<file path="src/rtl/bcd_time_counter_if.sv">
// Control strobes and BCD digit outputs of the hh:mm:ss time counter.
// The master drives run/adjust inputs and reads the six digit channels plus the tick.
interface bcd_time_counter_if;
    logic       en;
    logic       adj_min;
    logic       adj_hour;
    logic [3:0] ch0;
    logic [3:0] ch1;
    logic [3:0] ch2;
    logic [3:0] ch3;
    logic [3:0] ch4;
    logic [3:0] ch5;
    logic       sec_tick;

    modport master (
        output en, adj_min, adj_hour,
        input  ch0, ch1, ch2, ch3, ch4, ch5, sec_tick
    );

    modport slave (
        input  en, adj_min, adj_hour,
        output ch0, ch1, ch2, ch3, ch4, ch5, sec_tick
    );
endinterface

</file>
<file path="src/rtl/bcd_time_counter.sv">
// Free-running hh:mm:ss counter in packed BCD with a one-second prescaler.
// Each digit is its own counter; carries are explicit enables, adjust strobes OR into them.
module bcd_time_counter #(
    parameter int TICK_DIV = 50000000,
    parameter int CNT_W    = 26
) (
    input  logic               clk,
    input  logic               rst,
    bcd_time_counter_if.slave  bus
);
    localparam logic [CNT_W-1:0] PRESC_LAST = CNT_W'(TICK_DIV - 1);

    logic [CNT_W-1:0] presc_q, presc_d;
    logic [3:0] s0_q, s0_d, s1_q, s1_d;
    logic [3:0] m0_q, m0_d, m1_q, m1_d;
    logic [3:0] h0_q, h0_d, h1_q, h1_d;
    logic       sec_tick_q;

    logic tick_w, sec_carry_w, min_adv_w, min_carry_w, hour_adv_w;

    assign tick_w      = bus.en && (presc_q == PRESC_LAST);
    assign sec_carry_w = tick_w && (s0_q == 4'd9) && (s1_q == 4'd5);
    assign min_adv_w   = sec_carry_w || bus.adj_min;
    // An adjust-driven minute wrap must not roll the hours.
    assign min_carry_w = sec_carry_w && (m0_q == 4'd9) && (m1_q == 4'd5);
    assign hour_adv_w  = min_carry_w || bus.adj_hour;

    always_comb begin
        presc_d = presc_q;
        s0_d    = s0_q;
        s1_d    = s1_q;
        m0_d    = m0_q;
        m1_d    = m1_q;
        h0_d    = h0_q;
        h1_d    = h1_q;

        if (bus.en) begin
            presc_d = tick_w ? '0 : presc_q + 1'b1;
        end

        if (tick_w) begin
            if (s0_q == 4'd9) begin
                s0_d = 4'd0;
                s1_d = (s1_q == 4'd5) ? 4'd0 : s1_q + 4'd1;
            end else begin
                s0_d = s0_q + 4'd1;
            end
        end

        if (min_adv_w) begin
            if (m0_q == 4'd9) begin
                m0_d = 4'd0;
                m1_d = (m1_q == 4'd5) ? 4'd0 : m1_q + 4'd1;
            end else begin
                m0_d = m0_q + 4'd1;
            end
        end

        if (hour_adv_w) begin
            if ((h1_q == 4'd2) && (h0_q == 4'd3)) begin
                h0_d = 4'd0;
                h1_d = 4'd0;
            end else if (h0_q == 4'd9) begin
                h0_d = 4'd0;
                h1_d = h1_q + 4'd1;
            end else begin
                h0_d = h0_q + 4'd1;
            end
        end
    end

    always_ff @(posedge clk or posedge rst) begin
        if (rst) begin
            presc_q    <= '0;
            s0_q       <= 4'd0;
            s1_q       <= 4'd0;
            m0_q       <= 4'd0;
            m1_q       <= 4'd0;
            h0_q       <= 4'd0;
            h1_q       <= 4'd0;
            sec_tick_q <= 1'b0;
        end else begin
            presc_q    <= presc_d;
            s0_q       <= s0_d;
            s1_q       <= s1_d;
            m0_q       <= m0_d;
            m1_q       <= m1_d;
            h0_q       <= h0_d;
            h1_q       <= h1_d;
            sec_tick_q <= tick_w;
        end
    end

    assign bus.ch0      = s0_q;
    assign bus.ch1      = s1_q;
    assign bus.ch2      = m0_q;
    assign bus.ch3      = m1_q;
    assign bus.ch4      = h0_q;
    assign bus.ch5      = h1_q;
    assign bus.sec_tick = sec_tick_q;
endmodule

</file>
<file path="src/flat_wrapper.sv">
// flat-port wrapper written by rule: the top's interface ports become plain ports
module bcd_time_counter_flat 
#(
    parameter int TICK_DIV = 50000000,
    parameter int CNT_W    = 26
)
  (clk, rst, bus_en, bus_adj_min, bus_adj_hour, bus_ch0, bus_ch1, bus_ch2, bus_ch3, bus_ch4, bus_ch5, bus_sec_tick);
  bcd_time_counter_if bus_i ();
  input  logic clk;
  input  logic rst;
  input wire logic [$bits(bus_i.en)-1:0] bus_en;
  input wire logic [$bits(bus_i.adj_min)-1:0] bus_adj_min;
  input wire logic [$bits(bus_i.adj_hour)-1:0] bus_adj_hour;
  output wire logic [$bits(bus_i.ch0)-1:0] bus_ch0;
  output wire logic [$bits(bus_i.ch1)-1:0] bus_ch1;
  output wire logic [$bits(bus_i.ch2)-1:0] bus_ch2;
  output wire logic [$bits(bus_i.ch3)-1:0] bus_ch3;
  output wire logic [$bits(bus_i.ch4)-1:0] bus_ch4;
  output wire logic [$bits(bus_i.ch5)-1:0] bus_ch5;
  output wire logic [$bits(bus_i.sec_tick)-1:0] bus_sec_tick;
  assign bus_i.en = bus_en;
  assign bus_i.adj_min = bus_adj_min;
  assign bus_i.adj_hour = bus_adj_hour;
  assign bus_ch0 = bus_i.ch0;
  assign bus_ch1 = bus_i.ch1;
  assign bus_ch2 = bus_i.ch2;
  assign bus_ch3 = bus_i.ch3;
  assign bus_ch4 = bus_i.ch4;
  assign bus_ch5 = bus_i.ch5;
  assign bus_sec_tick = bus_i.sec_tick;
  bcd_time_counter #(.TICK_DIV(TICK_DIV), .CNT_W(CNT_W)) u_core (.clk(clk), .rst(rst), .bus(bus_i));
endmodule
</file>
<file path="config.mk">
export PLATFORM = ihp-sg13g2
export DESIGN_NAME = bcd_time_counter_flat
export DESIGN_NICKNAME = d
export VERILOG_FILES = /design/src/rtl/bcd_time_counter_if.sv /design/src/rtl/bcd_time_counter.sv /design/src/flat_wrapper.sv
export SDC_FILE = /design/constraint.sdc
export NUM_CORES = 1
export LEC_CHECK = 0
export BUFFER_PORTS_ARGS = -buffer_cell sg13g2_buf_4
export CORE_MARGIN = 30
export CORE_UTILIZATION = 53
export CTS_BUF_LIST = sg13g2_buf_4 sg13g2_buf_8
export CTS_CLUSTER_SIZE = 4
export DETAILED_ROUTE_END_ITERATION = 10
export GPL_ROUTABILITY_DRIVEN = 0
export MAX_ROUTING_LAYER = Metal4
export PLACE_DENSITY = 0.75
export SLEW_MARGIN = 20
export SYNTH_ARGS = -nofsm -noshare
export SYNTH_HDL_FRONTEND = slang
export SYNTH_SLANG_ARGS = --single-unit
</file>
<file path="constraint.sdc">
create_clock -name clk -period 1.45 [get_ports clk]
set_clock_uncertainty 0.1 [all_clocks]
set_input_delay 0.145 -clock clk [delete_from_list [all_inputs] [get_ports clk]]
set_output_delay 0.145 -clock clk [all_outputs]
set_load 0.01 [all_outputs]
</file>
# Yosys cells after proc, flatten, opt, wreduce, memory -nomap -nowiden
# Cells that the tools add are included.
# W data, S select, Z words.
word_totals:
  in_bits: 5
  reg_bits: 51
classes:
  n_mux: 9
  eq_ne: 8
  add_sub_neg: 7
  reduce_logical: 12
ops:
  columns: ["operator", "count"]
  rows:
  - ["$mux W4", 8]
  - ["$add A26 B1 Y26 const B", 1]
  - ["$eq A26 B26 Y1 const B", 1]
  - ["$mux W26", 1]
  - ["$add A4 B1 Y4 const B", 6]
  - ["$eq A4 B4 Y1 const B", 3]
  - ["$eq A4 B2 Y1 const B", 2]
  - ["$eq A4 B3 Y1 const B", 2]
  - ["$logic_and A1 B1 Y1", 6]
  - ["$reduce_and A2 Y1", 3]
  - ["$logic_or A1 B1 Y1", 2]
  - ["$reduce_bool A2 Y1", 1]

# Longest topological paths before layout
# Gate-level depths: netlist of the first run.
depth:
  ltp_word: 8
  mapped_depth: 8
  depth_no_buf: 6

# Worst setup path after synthesis of the first run
# OpenSTA, ideal clock, no wires.
synth_path:
  path_kind: "reg2reg"
  from: "register u_core.presc_q[15]"
  to: "register u_core.m1_q[3] (netlist: u_core.bus.ch3[3])"
  arrival_time_ns: 1.314
  stages_incl_launch_ff: 8
  t_required_ns: 1.226
  setup_slack_ns: -0.088
  period_less_slack_ns: 1.538
  setup_time_ns: 0.124
  path_buffers: 1
  cell_sequence: "dfrbpq_1 -> and4_1 -> nand4_1 -> nor3_2 -> a21o_1 -> buf_2 -> nand4_1 -> xnor2_1"
synth_via:
  elab_chain_cells: 6
synth_rtl:
  columns: ["item", "line_no", "text"]
  rows:
  - ["start, declared", "bcd_time_counter.sv:13", "logic [CNT_W-1:0] presc_q, presc_d;"]
  - ["start signal, assigned", "bcd_time_counter.sv:83", "presc_q <= presc_d;"]
  - ["$eq A26 B26 Y1", "bcd_time_counter.sv:21", "assign tick_w = bus.en && (presc_q == PRESC_LAST);"]
  - ["$logic_and A1 B1 Y1", "bcd_time_counter.sv:21", null]
  - ["$logic_and A1 B1 Y1 (2 in a row)", "bcd_time_counter.sv:22", "assign sec_carry_w = tick_w && (s0_q == 4'd9) && (s1_q == 4'd5);"]
  - ["$logic_or A1 B1 Y1", "bcd_time_counter.sv:23", "assign min_adv_w = sec_carry_w || bus.adj_min;"]
  - ["$reduce_and A2 Y1 (no source line)", null, null]
  - ["end signal, assigned", "bcd_time_counter.sv:87", "m1_q <= m1_d;"]
  - ["end, declared", "bcd_time_counter.sv:15", "logic [3:0] m0_q, m0_d, m1_q, m1_d;"]
# Every way passes these cells.
# A chain may end at the register's enable or synchronous reset.

# Worst setup path after layout of the first run
layout_path:
  from: "register u_core.presc_q[15]"
  to: "register u_core.m1_q[2] (netlist: u_core.bus.ch3[2])"
# The elaborated chain is that of the path after synthesis.

==> results of run 1 <==
[area by class of cell]
class,instances,area [um2]
multi-input combinational,187,2000
clock inverter,7,38.1
fill,400,2770
timing repair buffer,84,896
clock buffer,9,131
inverter,4,21.8
sequential,51,2510
[layer usage]
layer   vias to the layer above  part of all wire, %
Metal5                        -                    0
Metal4                        0                  2.1
Metal3                       30                   44
Metal2                      893                   54
Metal1                     1070                    -
[worst max-delay path, stage by stage, from the launching register on]
cell and delay (ps):
dfrbpq_2 200, and4_1 180, nand4_1 170, nor3_2 170, a21o_2 180, buf_8 90, and3_1 110, mux2_1 90
[synth_stat cells, types with 2 or more instances]
cell type and instances:
mux2_1 6, nor4_2 2, and4_1 5, xnor2_1 19
and3_1 3, inv_1 4, nand4_1 11, or2_1 2
nand2_1 23, nor2b_1 18, dfrbpq_1 51, a21oi_1 3
nand2b_1 2, nand3b_1 2, xor2_1 17, nor4_1 2
and2_1 9, nor2_1 24, nand3_1 22, nor3_1 3
o21ai_1 8, buf_2 3, a21o_1 4
[path summary, 6_finish.rpt]
path	start	endpoint	slack, ps	depth (start not counted)
setup / recovery	u_core.presc_q[15]$_DFFE_PP0P_	u_core.bus.ch3[2]$_DFFE_PP0P_	50	7
max in group asynchronous	rst	u_core.bus.ch3[3]$_DFFE_PP0P_	770	4
min in group asynchronous	rst	u_core.bus.ch2[2]$_DFFE_PP0P_	180	2
hold / removal	bus_adj_hour	u_core.bus.ch4[0]$_DFFE_PP0P_	20	3
setup reg to reg	u_core.presc_q[15]$_DFFE_PP0P_	u_core.bus.ch3[2]$_DFFE_PP0P_	50	7
hold reg to reg	u_core.presc_q[2]$_DFFE_PP0P_	u_core.presc_q[2]$_DFFE_PP0P_	180	1
[flip-flops by register name, summed over array words and instances, names as in the netlist]
register             flops
u_core.bus.ch0           4
u_core.bus.ch4           4
u_core.bus.ch2           4
u_core.presc_q          26
u_core.bus.ch5           4
u_core.bus.sec_tick      1
u_core.bus.ch3           4
u_core.bus.ch1           4
[power by group through the flow]
stage          registers [uW]  clock network [uW]  logic, uW
2_1_floorplan            2550                   0        360
3_3_place_gp             2540                   0        755
3_5_place_dp             2550                   0        767
4_1_cts                  2520                 568        771
5_1_grt                  2540                 621        853
6_report                 2510                 549        777
[layout by cell type, fill, tap and decap left out, drive strengths merged, types with 3 or more instances in the layout]
| cell type | Yosys | routed |
|---|---|---|
| a21o | 4 | 4 |
| a21oi | 3 | 3 |
| and2 | 9 | 9 |
| and3 | 3 | 3 |
| and4 | 5 | 5 |
| buf | 4 | 93 |
| dfrbpq | 51 | 51 |
| inv | 4 | 11 |
| mux2 | 6 | 6 |
| nand2 | 23 | 23 |
| nand3 | 22 | 22 |
| nand4 | 11 | 11 |
| nor2 | 24 | 24 |
| nor2b | 18 | 18 |
| nor3 | 4 | 4 |
| nor4 | 4 | 4 |
| o21ai | 8 | 8 |
| xnor2 | 19 | 19 |
| xor2 | 17 | 17 |
[cell families after synthesis]
| kind of cell | synth area share [%] |
|---|---|
| buffers and inverters | 1.24 |
| multiplexers | 2.40 |
| AO/OA/AOI/OAI | 3.56 |
| AND/OR/NAND/NOR | 26.2 |
| flip-flops | 55.1 |
| XOR/XNOR | 11.5 |
[repair_timing]
item / CTS / global route
setup endpoints to repair: 1 / 33
setup buffers: 1 / 11
pin swaps: 1 / 19
resized for setup: 0 / 16
[per-stage QoR]
step	util (%)	area [um2]
finish	66.8	5590
global route	66.8	5590
CTS	65.2	5450
detailed placement	63.0	5270
global placement	63.0	5270
floorplan	-	4550
==> run summary, run 1 <==
initial cell density of the core: 54.2%
Placed Cells incl. Taps: 314
CP Max Fanout: 4
routed vias: 1993
initial antenna violation count: 0
crit path capture type: register
leading area contributor after synthesis: dfrbpq_1
register share of total power: 65.5%
DR pass1 iterations: 4
row count: 24
Setup Crit Path Kind: reg2reg
VDD IR max: 7.32 mV
area delta synth->final: 23.2%
busiest layer in global routing: Metal2
critical path data required time: 1470 ps
CTS tree: built
synth top area cells: dfrbpq_1, xnor2_1, xor2_1
Final Hold Viols: 0
PnR worst setup slack: 47.4 ps
max-fanout violation count: 0
Port Buffers: 29
pre-CTS setup slack: -2.14 ps
DP HPWL: 5860 um
status: finished, final reports clean
period utilization: 96.7%
sw frac: 21.7%
Routed wire per std cell: 22.1 um
final WL: 7550 um
grt total ovfl: 0
wl on Metal2: 4060 um
Setup TNS Final: 0 ps
internal power: 3010 uW
root buf cell: buf_4
Worst Hold Class: in2reg
yosys warns: 1
Ant. Diodes: 0
Slew headroom: 91.1%
H-tree levels: 3
n_taps: 0
clk sinks: 51
fin crit period: 1400 ps
Metal4 routed WL: 157 um
vias in the first global route: 2050
Synth Register Bits: 51
Clock Latency Late Sink: 230 ps
pwr dens: 687 nW/um2
post-synthesis cell count: 246
share of cells above drive strength 1: 18.4%
global-route wire length before repair: 12000 um
unrepaired setup endpoints after global routing: yes
GRT Total Usage: 6.15%
sw power: 832 uW
DR vias/cell: 5.83
maximum operating frequency: 0.713 GHz
Slew @ Worst Pin: 222 ps
Synth Net Count: 251
largest net degree at the start of global routing: 9
Pwr Total: 3840 uW
Metal4 Use GR: 0.0768%
post-synthesis cell area: 4530 um2
CP startpoint kind: register
top cell type's share of synthesized area: 55.1%
Pleak: 0.207 uW
Hold Buf Count CTS: 0
number of DRC markers in iteration 0: 126
Comb power frac: 20.2%
Distinct cells, synth: 26
Final #Nets: 342
count of final setup violators: 0
max-cap violations: 0
Die W: 152 um
final std cells w/o fill: 342
commonest register cell after synthesis: dfrbpq_1
CP Data Arrival Time: 1420 ps
Avg Cell Area, Syn: 18.4 um2
ANT nets after route: 0
worst hold slack: 23.3 ps
TritonCTS Buffers: 9
clk slew on worst S/H paths: 50 ps
global routing Metal2 resource utilization: 10.8%
core area: 8360 um2
num ports: 30
Seq/Total Area, Yosys: 55.1%
drt drc: 0
Die Span Y: 152 um
clock power share: 14.3%
Metal3 WL: 3340 um
clock tree buffer depth: 2
Die Area: 23300 um2
Slew Limit Fails: 0
Metal3 GRT Util: 7.28%
No activity file was read; power rests on OpenSTA's default activity.
==> inputs of run 2 (changes only) <==
==> constraint.sdc (replaced) <==
create_clock -name clk -period 1.45 [get_ports clk]
set_clock_uncertainty 0.1 [all_clocks]
set_input_delay 0.145 -clock clk [delete_from_list [all_inputs] [get_ports clk]]
set_output_delay 0.145 -clock clk [all_outputs]
set_load 0.05 [all_outputs]
==> run 2 against run 1 <==
Net effect:
- hold slack got worse by 2.3 ps
- via count decreased by 3.3%
- critical path depth unchanged
- final area increased by 1.1%
- die area stayed put
- fmax is 0.97% lower
- sequential power is essentially flat
- sequential share of layout area down 0.48 points
- critical path type unchanged
- largest power group unchanged
==> run summary, run 2 (synthesized netlist as in run 1, its figures left out) <==
status: finished, final reports clean
DR vias/cell: 5.59 (-4.2%)
crit path capture type: register
area delta synth->final: 24.6%
Final Hold Viols: 0 (unchanged)
num ports: 30 (unchanged)
Final #Nets: 345 (+0.88%)
CP startpoint kind: register
Hold Buf Count CTS: 0 (unchanged)
vias in the first global route: 1994 (-2.7%)
DR pass1 iterations: 4 (unchanged)
Die Span Y: 152 um (unchanged)
Slew headroom: 90.9% (-0.23 points)
VDD IR max: 13.8 mV (+88%)
multi-input logic area: 2020 um2 (+1.4%)
CP max stage delay: 210 ps (about the same)
R2R Path End: u_core.bus.ch3[3]$_DFFE_PP0P_
Slew @ Worst Pin: 228 ps (+5.66 ps)
Slew Limit Fails: 0 (unchanged)
H-tree levels: 3 (unchanged)
Die Area: 23300 um2 (unchanged)
Clock Latency Late Sink: 240 ps (about the same)
Worst Hold Class: in2reg
Largest register FFs: 26 (unchanged)
end point of the critical path: u_core.bus.ch3[3]$_DFFE_PP0P_
pwr dens: 739 nW/um2 (+7.5%)
period utilization: 97.7% (+0.95 points)
Critical Path Source: u_core.presc_q[2]$_DFFE_PP0P_
routed vias: 1927 (-3.3%)
initial cell density of the core: 54.2% (unchanged)
Top cell by count, worst path: nand4_1
ANT nets after route: 0 (unchanged)
critical path data required time: 1470 ps (about the same)
clk sinks: 51 (unchanged)
most common cell after layout, fill and taps aside: buf_1
Setup TNS Final: 0 ps (unchanged)
largest net degree at the start of global routing: 9 (unchanged)
CP Max Fanout: 4 (unchanged)
critical path depth in cells: 7 (unchanged)
Reg2Reg Depth: 7 (unchanged)
max-cap violations: 0 (unchanged)
top cell family by delay on the critical path: simple AND/OR/NAND/NOR gates
pre-CTS setup slack: -24.9 ps (-22.8 ps)
Setup Crit Path Kind: reg2reg
Fillers: 394 (-1.5%)
reg2reg setup slack: 30 ps (about the same)
global-route wire length before repair: 12200 um (+1.8%)
n_taps: 0 (unchanged)
GRT Total Usage: 6.35% (+0.19 points)
clock tree buffer depth: 2 (unchanged)
Pwr Total: 4170 uW (+8.7%)
row count: 24 (unchanged)
count of final setup violators: 0 (unchanged)
fin crit period: 1420 ps (+13.8 ps)
worst hold slack: 21.0 ps (-2.32 ps)
TritonCTS Buffers: 9 (unchanged)
drt drc: 0 (unchanged)
Pleak: 0.205 uW (-1.2%)
Port Buffers: 29 (unchanged)
Largest Register: u_core.presc_q
DP HPWL: 6060 um (+3.4%)
Reg area: 2510 um2 (unchanged)
number of DRC markers in iteration 0: 103 (-18%)
initial antenna violation count: 0 (unchanged)
clk slew on worst S/H paths: 50 ps (about the same)
Routed wire per std cell: 23.0 um (+3.9%)
final WL: 7920 um (+4.8%)
CP Data Arrival Time: 1440 ps (+20 ps)
core area: 8360 um2 (unchanged)
share of cells above drive strength 1: 19.1% (+0.71 points)
commonest cells after routing, fill and taps aside: buf_1, dfrbpq_1, buf_4, nor2_1, nand3_1
CTS tree: built
max-fanout violation count: 0 (unchanged)
grt total ovfl: 0 (unchanged)
maximum operating frequency: 0.706 GHz (-0.97%)
Slowest-stage cell, CP: and4_2
Ant. Diodes: 0 (unchanged)
PnR worst setup slack: 33.6 ps (-13.8 ps)
worst path cell trace: and4_2, nand4_1, nor3_2, a21o_2, buf_1, nand4_1, xnor2_1
buffers and inverters on the worst path: 1 (unchanged)
FF-to-FF Start: u_core.presc_q[2]$_DFFE_PP0P_
unrepaired setup endpoints after global routing: yes
Die W: 152 um (unchanged)
root buf cell: buf_4
==> run 2: layout make-up <==
class / count / area share, %
repair buffers: 87 / 16.4
flip-flops and latches: 51 / 44.4
inverters: 4 / 0.385
multi-input cells: 187 / 35.8
clock inverters: 7 / 0.675
clock buffers: 9 / 2.31
==> run 2: worst min-delay path by stage <==
stage                                   from                       endpoint  depth (start not counted)
2_1_floorplan                         bus_en  u_core.presc_q[0]$_DFFE_PP0P_                          1
3_3_place_gp   u_core.presc_q[0]$_DFFE_PP0P_  u_core.presc_q[0]$_DFFE_PP0P_                          1
3_5_place_dp   u_core.presc_q[0]$_DFFE_PP0P_  u_core.presc_q[0]$_DFFE_PP0P_                          1
4_1_cts                         bus_adj_hour  u_core.bus.ch4[0]$_DFFE_PP0P_                          3
5_1_grt                         bus_adj_hour  u_core.bus.ch4[0]$_DFFE_PP0P_                          3
6_report                        bus_adj_hour  u_core.bus.ch4[0]$_DFFE_PP0P_                          3
==> run 2: routing by layer <==
metal | share of wire (%) | routed length [um] | track usage [%]
Metal5 | 0 | 0 | -
Metal3 | 42 | 3310 | 7.23
Metal4 | 0.95 | 75 | 0
Metal2 | 57 | 4530 | 11.5
==> run 2: report_power, final <==
group,internal [uW],switching [uW]
combinational,477,615
sequential,2310,218
clock,243,312
total,3030,1140
==> run 2: tightest hold or removal path: stages <==
cell,delay [ps]
buf_4,70
a21oi_1,50
xnor2_1,50
==> run 2: repair_timing <==
action,CTS,global route
pin swaps,2,12
endpoints found under the setup margin,6,30
gates resized for setup,1,17
setup buffers,4,8
==> run 2: stage by stage <==
step	util, %	cells	instance area [um2]
4_1_cts	66.3	338	5540
3_3_place_gp	63.8	318	5330
3_5_place_dp	63.8	318	5330
5_1_grt	67.6	345	5650
2_1_floorplan	-	246	4560
6_report	67.6	345	5650
==> inputs of run 3 (changes only) <==
--- a/config.mk
+++ b/config.mk
@@ -14,6 +14,7 @@
 export GPL_ROUTABILITY_DRIVEN = 0
 export MAX_ROUTING_LAYER = Metal4
 export PLACE_DENSITY = 0.75
+export RECOVER_POWER = 50
 export SLEW_MARGIN = 20
 export SYNTH_ARGS = -nofsm -noshare
 export SYNTH_HDL_FRONTEND = slang
==> constraint.sdc (replaced) <==
create_clock -name clk -period 1.2 [get_ports clk]
set_clock_uncertainty 0.1 [all_clocks]
set_input_delay 0.12 -clock clk [delete_from_list [all_inputs] [get_ports clk]]
set_output_delay 0.12 -clock clk [all_outputs]
set_load 0.05 [all_outputs]
==> run 3 against run 2 <==
Net effect:
- the flow now finishes with violations (negative setup slack)
- cell count grew 14%
- sequential power grew 16%
- critical path depth shrank 1
- combinational power grew 42%
- setup slack lost 240 ps
- register-to-register slack lost 240 ps
- utilization grew 5.6 points
- via count grew 12%
- die area is the same
- critical endpoint unchanged
==> run summary, run 3 (synthesized netlist as in run 1, its figures left out) <==
global-route wire length before repair: 13300 um (+9.5%)
min-delay src: bus_en
grt total ovfl: 0 (unchanged)
TritonCTS Buffers: 9 (unchanged)
CTS tree: built
post-layout util: 73.1% (+5.6 points)
failing checks: negative setup slack
Slew Limit Fails: 0 (unchanged)
Port Buffers: 29 (unchanged)
period utilization: 117% (+19 points)
final WL: 8500 um (+7.3%)
unrepaired setup endpoints after global routing: yes
register share of total power: 57.0% (-3.5 points)
pre-CTS setup slack: -272 ps (-247 ps)
Slew @ Worst Pin: 235 ps (+7.35 ps)
clock tree buffer depth: 2 (unchanged)
internal power: 3730 uW (+23%)
DR vias/cell: 5.49 (-1.6%)
PnR worst setup slack: -201 ps (-235 ps)
critical path data required time: 1210 ps (-260 ps)
Largest Register: u_core.presc_q
Routed wire per std cell: 21.6 um (-6.1%)
initial cell density of the core: 54.2% (unchanged)
n_taps: 0 (unchanged)
Largest register FFs: 26 (unchanged)
Setup Crit Path Kind: reg2reg
root buf cell: buf_4
Ant. Diodes: 0 (unchanged)
status: finished with violations
initial antenna violation count: 0 (unchanged)
Die Area: 23300 um2 (unchanged)
routed vias: 2165 (+12%)
pwr dens: 841 nW/um2 (+14%)
Die W: 152 um (unchanged)
CP startpoint kind: register
ANT nets after route: 0 (unchanged)
sw frac: 27.5% (+0.080 points)
Pwr Total: 5140 uW (+23%)
Fillers: 389 (-1.3%)
row count: 24 (unchanged)
Comb power frac: 30.1% (+3.9 points)
core area: 8360 um2 (unchanged)
CP Max Fanout: 8 (+4)
clock power share: 12.9% (-0.4 points)
sw power: 1410 uW (+24%)
Clock Latency Late Sink: 240 ps (about the same)
max-fanout violation count: 0 (unchanged)
largest net degree at the start of global routing: 9 (unchanged)
vias in the first global route: 2191 (+9.9%)
crit path capture type: register
share of cells above drive strength 1: 23.4% (+4.2 points)
clk sinks: 51 (unchanged)
maximum operating frequency: 0.714 GHz (+1.1%)
area delta synth->final: 34.9%
Die Span Y: 152 um (unchanged)
commonest cells after routing, fill and taps aside: buf_1, dfrbpq_1, buf_4, nand3_1, xnor2_1
Worst Hold Class: in2reg
FF-to-FF Start: u_core.presc_q[2]$_DFFE_PP0P_
drt drc: 0 (unchanged)
num ports: 30 (unchanged)
Slew headroom: 90.6% (-0.29 points)
most common cell after layout, fill and taps aside: buf_1
fin crit period: 1400 ps (-14.9 ps)
Critical Path Source: u_core.presc_q[2]$_DFFE_PP0P_
DR pass1 iterations: 4 (unchanged)
CP Data Arrival Time: 1410 ps (-30 ps)
VDD IR max: 8.49 mV (-38%)
GRT Total Usage: 6.84% (+0.49 points)
number of DRC markers in iteration 0: 142 (+38%)
Pleak: 0.179 uW (-13%)
Final #Nets: 394 (+14%)
DP HPWL: 6430 um (+6.1%)
H-tree levels: 3 (unchanged)
max-cap violations: 0 (unchanged)
Final Hold Viols: 0 (unchanged)
clk slew on worst S/H paths: 50 ps (about the same)
count of final setup violators: 39 (+39)
==> run 3: changes by cell type in the layout (fill, tap and decap cells not counted), moves of 6 or more <==
cell / previous run / this run
buf_1: 48 / 87
buf_2: 4 / 12
nand2_1: 19 / 11
nand2_2: 4 / 12
nor2_1: 23 / 17
nor2_2: 1 / 7
==> run 3: layout make-up <==
type / count / area, um2 / area share, %
clock buffers: 9 / 131 / 2.14
multi-input cells: 187 / 2090 / 34.2
flip-flops and latches: 51 / 2510 / 41.0
repair buffers: 136 / 1320 / 21.7
inverters: 4 / 21.8 / 0.356
clock inverters: 7 / 38.1 / 0.623
==> run 3: repair_timing <==
| action | in CTS | in global routing |
|---|---|---|
| resized for setup | 27 | 21 |
| hold buffers | 1 | 0 |
| endpoints found under the hold margin | 1 | 0 |
| setup buffers | 13 | 8 |
| pin swaps | 17 | 17 |
| setup endpoints to repair | 40 | 42 |
==> run 3: stage by stage <==
step	area [um2]	std cells	hold slack, ps	setup TNS (ps)
floorplan	4600	246	98.6	-4930
finish	6110	394	27.2	-5060
global placement	5610	360	192	-4710
CTS	5990	389	13.3	-5490
detailed placement	5610	360	197	-6160
global route	6110	394	11.8	-8990
==> run 3: power groups by stage <==
| stage | Sequential (uW) | Clock (uW) | Combinational, uW |
|---|---|---|---|
| detailed placement | 2970 | 0 | 1530 |
| finish | 2930 | 665 | 1550 |
| global placement | 2950 | 0 | 1510 |
| global route | 2960 | 739 | 1660 |
| CTS | 2940 | 680 | 1560 |
| floorplan | 3440 | 0 | 449 |
==> run 3: path summary, 6_finish.rpt <==
| path | endpoint | slack (ps) | depth (start not counted) |
|---|---|---|---|
| max in group asynchronous | u_core.bus.ch0[1]$_DFFE_PP0P_ | 230 | 4 |
| setup reg to reg | u_core.bus.ch3[3]$_DFFE_PP0P_ | -200 | 6 |
| hold reg to reg | u_core.bus.ch5[3]$_DFFE_PP0P_ | 200 | 1 |
| hold / removal | u_core.presc_q[0]$_DFFE_PP0P_ | 30 | 3 |
| setup / recovery | u_core.bus.ch3[3]$_DFFE_PP0P_ | -200 | 6 |
| min in group asynchronous | u_core.bus.ch2[1]$_DFFE_PP0P_ | 300 | 2 |
==> run 3: metal layers <==
layer / GRT usage (%) / routed length [um] / up-vias
Metal5: - / 0 / -
Metal4: 0 / 237 / 0
Metal3: 7.17 / 3490 / 46
Metal2: 13.2 / 4770 / 941
Metal1: - / - / 1178
==> run 3: critical path, cell delays in order, from the launching register on <==
cell      delay, ps
dfrbpq_1        190
and4_2          210
nand4_1         160
nor3_2          150
a21o_2          200
nand4_1         150
xnor2_1         130
